`src/rtl/fetch_unit_pkg.sv`:
```
// fetch_unit_pkg: shared reset PC, bubble word and F-stage FSM encodings for the fetch unit.
package fetch_unit_pkg;
  localparam logic [31:0] FU_RESET_PC = 32'h0000_3000;
  localparam logic [31:0] FU_NOP_INSTR = 32'h0000_0000;
  typedef enum logic {FS_REQ = 1'b0, FS_BUF = 1'b1} fetch_state_e;
endpackage

```
`src/rtl/fetch_unit_fd_reg.sv`:
```
// fetch_unit_fd_reg: F/D pipeline register; loads a full D-stage entry when enabled, else holds.
module fetch_unit_fd_reg #(
  parameter logic [31:0] NOP_INSTR = 32'h0000_0000
) (
  input  logic        clk,
  input  logic        reset,
  input  logic        i_en,
  input  logic [31:0] i_pc,
  input  logic [31:0] i_instr,
  input  logic        i_valid,
  input  logic        i_exc,
  output logic [31:0] o_pc,
  output logic [31:0] o_instr,
  output logic        o_valid,
  output logic        o_exc
);
  logic [31:0] r_pc, r_instr;
  logic        r_valid, r_exc;
  always_ff @(posedge clk or posedge reset)
    if (reset) begin
      r_pc    <= '0;
      r_instr <= NOP_INSTR;
      r_valid <= 1'b0;
      r_exc   <= 1'b0;
    end else if (i_en) begin
      r_pc    <= i_pc;
      r_instr <= i_instr;
      r_valid <= i_valid;
      r_exc   <= i_exc;
    end
  assign o_pc    = r_pc;
  assign o_instr = r_instr;
  assign o_valid = r_valid;
  assign o_exc   = r_exc;
endmodule

```
`src/rtl/fetch_unit.sv`:
```
// fetch_unit: F-stage PC, req/ready instruction fetch with one-entry skid buffer, F/D register.
// Optional FETCH_ALIGN_CHECK_EN: misaligned PC_F skips the fetch and sends an address-error bubble to D.
module fetch_unit
  import fetch_unit_pkg::*;
#(
  parameter logic [31:0] RESET_PC  = FU_RESET_PC,
  parameter logic [31:0] NOP_INSTR = FU_NOP_INSTR
) (
  input  logic        clk,
  input  logic        reset,
  input  logic        stall,
  input  logic [31:0] next_pc,
  output logic        imem_req,
  output logic [31:0] imem_addr,
  input  logic        imem_ready,
  input  logic [31:0] imem_rdata,
  output logic [31:0] PC_F,
  output logic [31:0] PC_D,
  output logic [31:0] instr_D,
  output logic        valid_D,
  output logic        fetch_busy,
  output logic        exc_adel_D
);
  fetch_state_e r_state, w_next_state;
  logic [31:0]  r_pc_f, r_buf_pc, r_buf_instr;
  logic [31:0]  w_fd_pc, w_fd_instr;
  logic         w_fd_en, w_fd_valid, w_fd_exc, w_pc_adv, w_buf_ld, w_misal;
`ifdef FETCH_ALIGN_CHECK_EN
  assign w_misal = r_pc_f[1:0] != 2'b00;
`else
  assign w_misal = 1'b0;
`endif
  always_ff @(posedge clk or posedge reset)
    if (reset) begin
      r_state     <= FS_REQ;
      r_pc_f      <= RESET_PC;
      r_buf_pc    <= '0;
      r_buf_instr <= NOP_INSTR;
    end else begin
      r_state <= w_next_state;
      if (w_pc_adv) r_pc_f <= next_pc;
      if (w_buf_ld) begin
        r_buf_pc    <= r_pc_f;
        r_buf_instr <= imem_rdata;
      end
    end
  // PC_F only advances when an instruction (or error bubble) enters D, keeping next_pc in step with PC_D.
  always_comb begin
    w_next_state = r_state;
    imem_req     = 1'b0;
    fetch_busy   = 1'b0;
    w_fd_en      = 1'b0;
    w_fd_pc      = r_pc_f;
    w_fd_instr   = NOP_INSTR;
    w_fd_valid   = 1'b0;
    w_fd_exc     = 1'b0;
    w_pc_adv     = 1'b0;
    w_buf_ld     = 1'b0;
    if (r_state == FS_BUF) begin
      w_fd_en      = !stall;
      w_fd_pc      = r_buf_pc;
      w_fd_instr   = r_buf_instr;
      w_fd_valid   = 1'b1;
      w_pc_adv     = !stall;
      w_next_state = stall ? FS_BUF : FS_REQ;
    end else if (w_misal) begin
      w_fd_en    = !stall;
      w_fd_valid = 1'b1;
      w_fd_exc   = 1'b1;
      w_pc_adv   = !stall;
    end else begin
      imem_req     = 1'b1;
      fetch_busy   = !imem_ready;
      w_fd_en      = !stall;
      w_fd_instr   = imem_ready ? imem_rdata : NOP_INSTR;
      w_fd_valid   = imem_ready;
      w_pc_adv     = imem_ready && !stall;
      w_buf_ld     = imem_ready && stall;
      w_next_state = (imem_ready && stall) ? FS_BUF : FS_REQ;
    end
  end
  fetch_unit_fd_reg #(.NOP_INSTR(NOP_INSTR)) u_fd_reg (
    .clk     (clk),
    .reset   (reset),
    .i_en    (w_fd_en),
    .i_pc    (w_fd_pc),
    .i_instr (w_fd_instr),
    .i_valid (w_fd_valid),
    .i_exc   (w_fd_exc),
    .o_pc    (PC_D),
    .o_instr (instr_D),
    .o_valid (valid_D),
    .o_exc   (exc_adel_D)
  );
  assign PC_F      = r_pc_f;
  assign imem_addr = r_pc_f;
endmodule

```
`config.mk`:
```
export PLATFORM = asap7
export DESIGN_NAME = fetch_unit
export DESIGN_NICKNAME = d
export VERILOG_FILES = /design/src/rtl/fetch_unit_pkg.sv /design/src/rtl/fetch_unit_fd_reg.sv /design/src/rtl/fetch_unit.sv
export SDC_FILE = /design/constraint.sdc
export NUM_CORES = 1
export LEC_CHECK = 0
export BUFFER_PORTS_ARGS = -buffer_cell BUFx2_ASAP7_75t_R
export CORE_ASPECT_RATIO = 0.5
export CORE_UTILIZATION = 55
export CORNER = TC
export CTS_BUF_LIST = BUFx4_ASAP7_75t_R BUFx8_ASAP7_75t_R
export DETAILED_ROUTE_END_ITERATION = 7
export HOLD_SLACK_MARGIN = 5.0
export MAX_ROUTING_LAYER = M5
export PLACE_DENSITY = 0.81
export SYNTH_ARGS = -nofsm -noshare
export SYNTH_HDL_FRONTEND = slang
export SYNTH_HIERARCHICAL = 1
export SYNTH_MINIMUM_KEEP_SIZE = 0
export SYNTH_SLANG_ARGS = --single-unit
export TNS_END_PERCENT = 10
```
`constraint.sdc`:
```
# times in ps, capacitances in fF
create_clock -name clk -period 970 [get_ports clk]
set_input_delay 48.5 -clock clk [delete_from_list [all_inputs] [get_ports clk]]
set_output_delay 48.5 -clock clk [all_outputs]
set_load 3 [all_outputs]
```
==> flow_summary_export.csv, run 1 <==
group,metric,value,unit
logic_synthesis,synth-simple-area-share,13.9,%
pwr,p_switching,189,uW
pwr,ir_drop,0.00159,V
logic_synthesis,ys_ff_latch,163,
timing,worst_slew_pin_slew,348,ps
route,ant_nets,0,
logic_synthesis,ys_types,18,
timing,maxSlewViolCount,44,
worst_setup_path,r2r-end,"u_fd_reg/o_pc[4]$_DFFE_PP0P_",
cts,cts_max_path_buffers,2,
cells_and_area,area.growth.synth_to_final,16.6,%
timing,setup_violations,0,
logic_synthesis,synth-compound-area-share,21.4,%
logic_synthesis,synth_area_leaders,"DFFASRHQNx1 49%, OA21x2 13%, NAND2x1 11%",
worst_setup_path,reg2regPathDepth,6,
cells_and_area,drive_above_1_share,35.8,%
cts,root_buffer,"BUFx8",
floorplan,dieArea,296,sq um
floorplan,core,225,sq um
pwr,power_leakage,97.8,nW
placement,portBuffers,199,
timing,fmax,2540,MHz
placement,dpl_cell_area,141,sq um
timing,rsz0062_at_grt,"false",
logic_synthesis,postSynth.asyncResetShare,100,%
worst_setup_path,required,1014,ps
grt,busiest_layer,"M2",
pwr,internal_power,360,uW
cts,tritoncts,"done",
placement,gp_congestion,0.558,
logic_synthesis,synth.most_common_cell,"INVx1",
status,status,"finished with violations",
route,routed_wl,2.44,mm
pwr,p_seq_share,43.2,%
logic_synthesis,synth.top_cell.area_share,49.2,%
grt,grt_use_m4,3.30,%
floorplan,dieWidth,23.4,um
grt,grt_max_degree,129,
grt,gr-usage-m2,21.8,%
cts,clock_latency,64,ps
worst_setup_path,crit_path_end_kind,"flop",
cells_and_area,n_antenna_cell,0,
grt,grt_first_pass_wirelength,3.97,mm
logic_synthesis,synth_common_cells,"233 x INVx1, 163 x DFFASRHQNx1, 163 x NAND2x1",
worst_setup_path,critPathKind,"flop to flop",
grt,first_global_vias,8200,
floorplan,dieHeight,12.7,um
timing,timing.setup.tns,0,ps
worst_setup_path,r2r-start,"r_state$_DFF_PP0_",
pwr,p_clk_share,25.6,%
logic_synthesis,synth.avg_cell_area,0.132,sq um
floorplan,initial_utilization,55.9,%
min_path,hold_depth,2,
grt,grtUsagem3,21.8,%
run,cap_violations,0,
cts,cts.sinks,163,
logic_synthesis,synth-xor-area-share,0,%
worst_setup_path,cp.arrival,438,ps
min_path,worstHoldStart,"imem_rdata[25]",
logic_synthesis,synth-main-ff-cell,"DFFASRHQNx1",
logic_synthesis,synth_comb_area_leader,"compound AO/OA/AOI/OAI gates",
route,drc,0,
pwr,powerDensity,3750,nW/um^2
cts,h-tree-depth,4,
worst_setup_path,crit_path_start_kind,"flop",
timing,min_period,394,ps
route,routedWlPerCell,1.81,um
logic_synthesis,ys_seq_area_share,49.2,%
logic_synthesis,syn_inst,949,
route,detail_route.first_pass.iterations,3,
cts,numCtsBuffers,17,
timing,relSlewSlack,-8.71,%
cells_and_area,layout.nets,1326,
cts,cts_resized,0,
cells_and_area,final_cells,1349,
worst_setup_path,regToRegSetupSlack,576,ps
floorplan,io_pins,200,
status,violations,"slew limit",
pwr,combPwrFrac,31.1,%
floorplan,rows,39,
timing,finClkSkew,5.20,ps
worst_setup_path,path_max_fanout,67,
logic_synthesis,synth_warnings,33,
grt,grt_overflow_total,0,
placement,dp_cells,1300,
timing,fin_crit_sh,40.6,%
route,viasPerCell,6.39,
placement,hpwl,1.63,mm
cts,clkSlewWorstSetupHoldPaths,20,ps
route,vias,8624,
cells_and_area,final_cell_area,146,sq um
min_path,hold_end,"r_buf_instr[25]$_DFFE_PP0P_",
logic_synthesis,yosysTopAreaCell,"DFFASRHQNx1",
route,first_iter_violations,157,
pwr,swShare,34.4,%
logic_synthesis,synth_fa_ha_area_share,0,%
logic_synthesis,synthesis.area,126,sq um
cts,ctsHoldBuffers,0,
grt,grtUsageTotal,13.4,%
min_path,holdCritPathClass,"input port to flop",
timing,finalHoldViolCount,0,
cts,post_cts.repair.setup_buffers,0,
[per-stage QoR]
| stage | hold slack [ps] | total power, mW | util, % | worst slack, ps |
|---|---|---|---|---|
| after floorplan | 55.3 | 0.380 | - | 550 |
| after global placement | 57.8 | 0.409 | 62.8 | 582 |
| after detailed placement | 58.0 | 0.412 | 62.8 | 575 |
| after CTS | 5.58 | 0.551 | 64.6 | 601 |
| after global routing | 5.06 | 0.568 | 65.2 | 579 |
| final | 8.86 | 0.550 | 65.2 | 576 |
[state kept, by name, indices dropped and copies added, names as in the netlist]
register          cells
PC_F                 32
r_buf_instr          32
r_buf_pc             32
u_fd_reg/o_instr     32
u_fd_reg/o_pc        32
r_state               1
u_fd_reg/o_exc        1
u_fd_reg/o_valid      1
[power by group through the flow]
stage / logic [mW] / registers [mW] / clock network, mW
global route: 0.180 / 0.239 / 0.149
CTS: 0.171 / 0.238 / 0.143
floorplan: 0.140 / 0.240 / 0
global placement: 0.168 / 0.241 / 0
detailed placement: 0.170 / 0.242 / 0
finish: 0.171 / 0.237 / 0.141
[worst max path at each step]
| stage | start | to | slack, ps | cells after the start |
|---|---|---|---|---|
| after floorplan | reset | PC_F[12]$_DFFE_PP1P_ | 550 | 1 |
| after global placement | stall | PC_F[18]$_DFFE_PP0P_ | 582 | 5 |
| after detailed placement | stall | PC_F[17]$_DFFE_PP0P_ | 575 | 5 |
| after CTS | r_state$_DFF_PP0_ | u_fd_reg/o_pc[10]$_DFFE_PP0P_ | 601 | 6 |
| after global routing | r_state$_DFF_PP0_ | u_fd_reg/o_pc[10]$_DFFE_PP0P_ | 579 | 6 |
| final | r_state$_DFF_PP0_ | u_fd_reg/o_pc[4]$_DFFE_PP0P_ | 576 | 6 |
[cell families (layout without fill, tap and decap cells)]
logic type	count (synthesis)	count (layout)
AOI/OAI and AO/OA	259	259
and+or+nand+nor	197	197
other	3	164
DFF	163	163
buffers and inverters	327	488
[area by class of cell]
class | count | area (sq um)
well taps | 78 | 2.27
clock buffers | 17 | 2.97
multi-input cells | 456 | 44.3
inverters | 234 | 10.4
clock inverters | 15 | 1.11
tie cells | 164 | 7.17
flip-flops and latches | 163 | 61.8
fillers | 1203 | 78.3
repair buffers | 222 | 16.3
[cells in the final DEF (no fill, tap or decap), types with 2 or more instances in the layout]
cell,netlist,layout
OA21x2,162,162
OA211x2,32,32
AOI21x1,32,32
AND3x1,32,32
INVx3,0,5
DFFASRHQNx1,163,163
INVx2,0,7
INVx4,1,5
NAND2x1,163,163
BUFx2,50,216
INVx5,0,2
BUFx8,0,17
INVx1,233,230
AO21x1,33,32
TIEHIx1,2,163
BUFx3,24,5
[critical path, cell delays in order, from the launching register on]
cell and delay [ps]:
DFFASRHQNx1 74, INVx4 59, BUFx3 88, OA21x2 52
INVx1 10, NAND2x1 10, OA21x2 27
[routing by layer]
layer / wire (um) / vias up / part of all wire (%)
M1: - / 3305 / -
M2: 857 / 4638 / 35
M3: 1270 / 505 / 52
M4: 209 / 176 / 8.6
M5: 110 / 0 / 4.5
M6: 0 / 0 / 0
M7: 0 / - / 0
No activity file was read; power rests on OpenSTA's default activity.
==> run 2: changes to the inputs <==
==> constraint.sdc (replaced) <==
# times in ps, capacitances in fF
create_clock -name clk -period 390 [get_ports clk]
set_input_delay 19.5 -clock clk [delete_from_list [all_inputs] [get_ports clk]]
set_output_delay 19.5 -clock clk [all_outputs]
set_load 3 [all_outputs]
==> flow_summary_export.csv, run 2 (same netlist as run 1, synthesis figures left out) <==
group,metric,value,unit
status,status,"finished, final reports clean",
cells_and_area,final_common_cell,"BUFx2",
route,wl_m4,230,um
cts,tritoncts,"done",
route,first_iter_violations,187,
timing,fin_crit_sh,76.3,%
route,detail_route.first_pass.iterations,4,
worst_setup_path,reg2regPathDepth,5,
worst_setup_path,crit_path_end_kind,"flop",
placement,gp_congestion,0.585,
route,routedWlPerCell,1.74,um
cts,clock_latency,64,ps
route,ant_nets,0,
worst_setup_path,r2r-start,"r_state$_DFF_PP0_",
grt,grtUsageTotal,13.9,%
worst_setup_path,required,435,ps
route,vias,9195,
cts,h-tree-depth,4,
timing,fmax,3360,MHz
min_path,hold_end,"PC_F[27]$_DFFE_PP0P_",
worst_setup_path,crit_path_start_kind,"flop",
worst_setup_path,cp.arrival,343,ps
min_path,holdCritPathClass,"input port to flop",
cts,numCtsBuffers,17,
grt,grt_max_degree,58,
floorplan,dieWidth,23.4,um
cts,root_buffer,"BUFx8",
floorplan,core,225,sq um
worst_setup_path,critical-path-top-delay-family,"buffers and inverters",
cts,cts_max_path_buffers,2,
worst_setup_path,cp.buffers_inverters,2,
cts,cts.sinks,163,
timing,rsz0062_at_grt,"false",
timing,relSlewSlack,41.9,%
timing,worst_slew_pin_slew,186,ps
timing,timing.setup.tns,0,ps
placement,hpwl,1.72,mm
pwr,ir_drop,0.00549,V
run,cap_violations,0,
cts,cts_resized,0,
pwr,powerDensity,9210,nW/um^2
worst_setup_path,critPathKind,"flop to flop",
worst_setup_path,path_max_fanout,36,
worst_setup_path,crit_slowest_cell,"DFFASRHQNx1",
cells_and_area,n_antenna_cell,0,
cells_and_area,drive_above_1_share,40.2,%
timing,finClkSkew,3.93,ps
cts,clkSlewWorstSetupHoldPaths,18,ps
pwr,p_total,1.42,mW
route,drc,0,
placement,portBuffers,199,
min_path,hold_depth,5,
floorplan,initial_utilization,55.9,%
timing,setup_violations,0,
timing,finalHoldViolCount,0,
floorplan,rows,39,
timing,maxSlewViolCount,0,
grt,first_global_vias,8695,
route,viasPerCell,6.37,
cells_and_area,area.growth.synth_to_final,23.1,%
route,routed_wl,2.51,mm
route,m3_length,1.24,mm
grt,grt_first_pass_wirelength,4.11,mm
worst_setup_path,worstPathCellList,"BUFx3 > NAND3x2 > BUFx6f > NAND2x1 > OA21x2",
pwr,power_leakage,107,nW
grt,grt_overflow_total,0,
cells_and_area,nFillCells,1173,
worst_setup_path,r2r-end,"r_buf_instr[19]$_DFFE_PP0P_",
floorplan,io_pins,200,
worst_setup_path,regToRegSetupSlack,93,ps
cells_and_area,layout.nets,1420,
cells_and_area,layout_common_cells,"302 x BUFx2, 230 x INVx1, 163 x DFFASRHQNx1, 163 x TIEHIx1, 163 x NAND2x1",
route,wl_m2,898,um
timing,min_period,297,ps
floorplan,dieArea,296,sq um
floorplan,dieHeight,12.7,um
min_path,worstHoldStart,"next_pc[27]",
worst_setup_path,critPathMaxStageDelay,70,ps
run 2: worst max path at each step:
stage                                  from                             to  slack, ps  cells after the start
after floorplan           r_state$_DFF_PP0_  u_fd_reg/o_pc[26]$_DFFE_PP0P_        130                      8
after global placement    r_state$_DFF_PP0_           PC_F[14]$_DFFE_PP0P_        102                      3
after detailed placement  r_state$_DFF_PP0_            PC_F[9]$_DFFE_PP0P_        100                      3
after CTS                 r_state$_DFF_PP0_                     fetch_busy         91                      4
after global routing      r_state$_DFF_PP0_    r_buf_instr[19]$_DFFE_PP0P_         82                      5
final                     r_state$_DFF_PP0_    r_buf_instr[19]$_DFFE_PP0P_         93                      5
run 2: final cells by class:
cell class / count / area [sq um] / share of cell area, %
flip-flops and latches: 163 / 61.8 / 40.0
multi-input cells: 456 / 44.3 / 28.7
repair buffers: 316 / 23.8 / 15.4
inverters: 234 / 10.4 / 6.71
tie cells: 164 / 7.17 / 4.64
clock buffers: 24 / 4.13 / 2.67
well taps: 78 / 2.27 / 1.47
clock inverters: 8 / 0.583 / 0.378
run 2: timing repair:
action / 4_1_cts / 5_1_grt
setup buffers: 0 / 0
hold buffers: 100 / 3
endpoints found under the hold margin: 135 / 4
run 2: worst min-delay path: cells and delay by family:
family | cells | cell delay (ps)
buf+inv | 3 | 38
compound gates | 2 | 30
run 2: stage by stage:
step	instance area (sq um)	hold slack, ps	util (%)	std cells	setup WS (ps)
3_3_place_gp	142	48.2	63.3	1308	102
4_1_cts	154	5.44	68.7	1440	90.7
2_1_floorplan	133	26.3	-	1110	130
3_5_place_dp	142	48.3	63.3	1308	99.9
5_1_grt	154	5.18	68.8	1443	82.1
6_report	154	8.71	68.8	1443	92.5
run 2: report_power, final:
part,internal [mW],switching (mW)
logic,0.204,0.237
registers,0.542,0.0496
clock network,0.210,0.179
total,0.957,0.466
run 2: metal layers:
metal / up-vias / GRT usage, % / share of wire (%)
M7: - / - / 0
M6: 0 / - / 0
M5: 0 / 4.12 / 5.5
M4: 171 / 3.11 / 9.2
M3: 603 / 21.3 / 49
M2: 4928 / 23.9 / 36
M1: 3493 / - / -
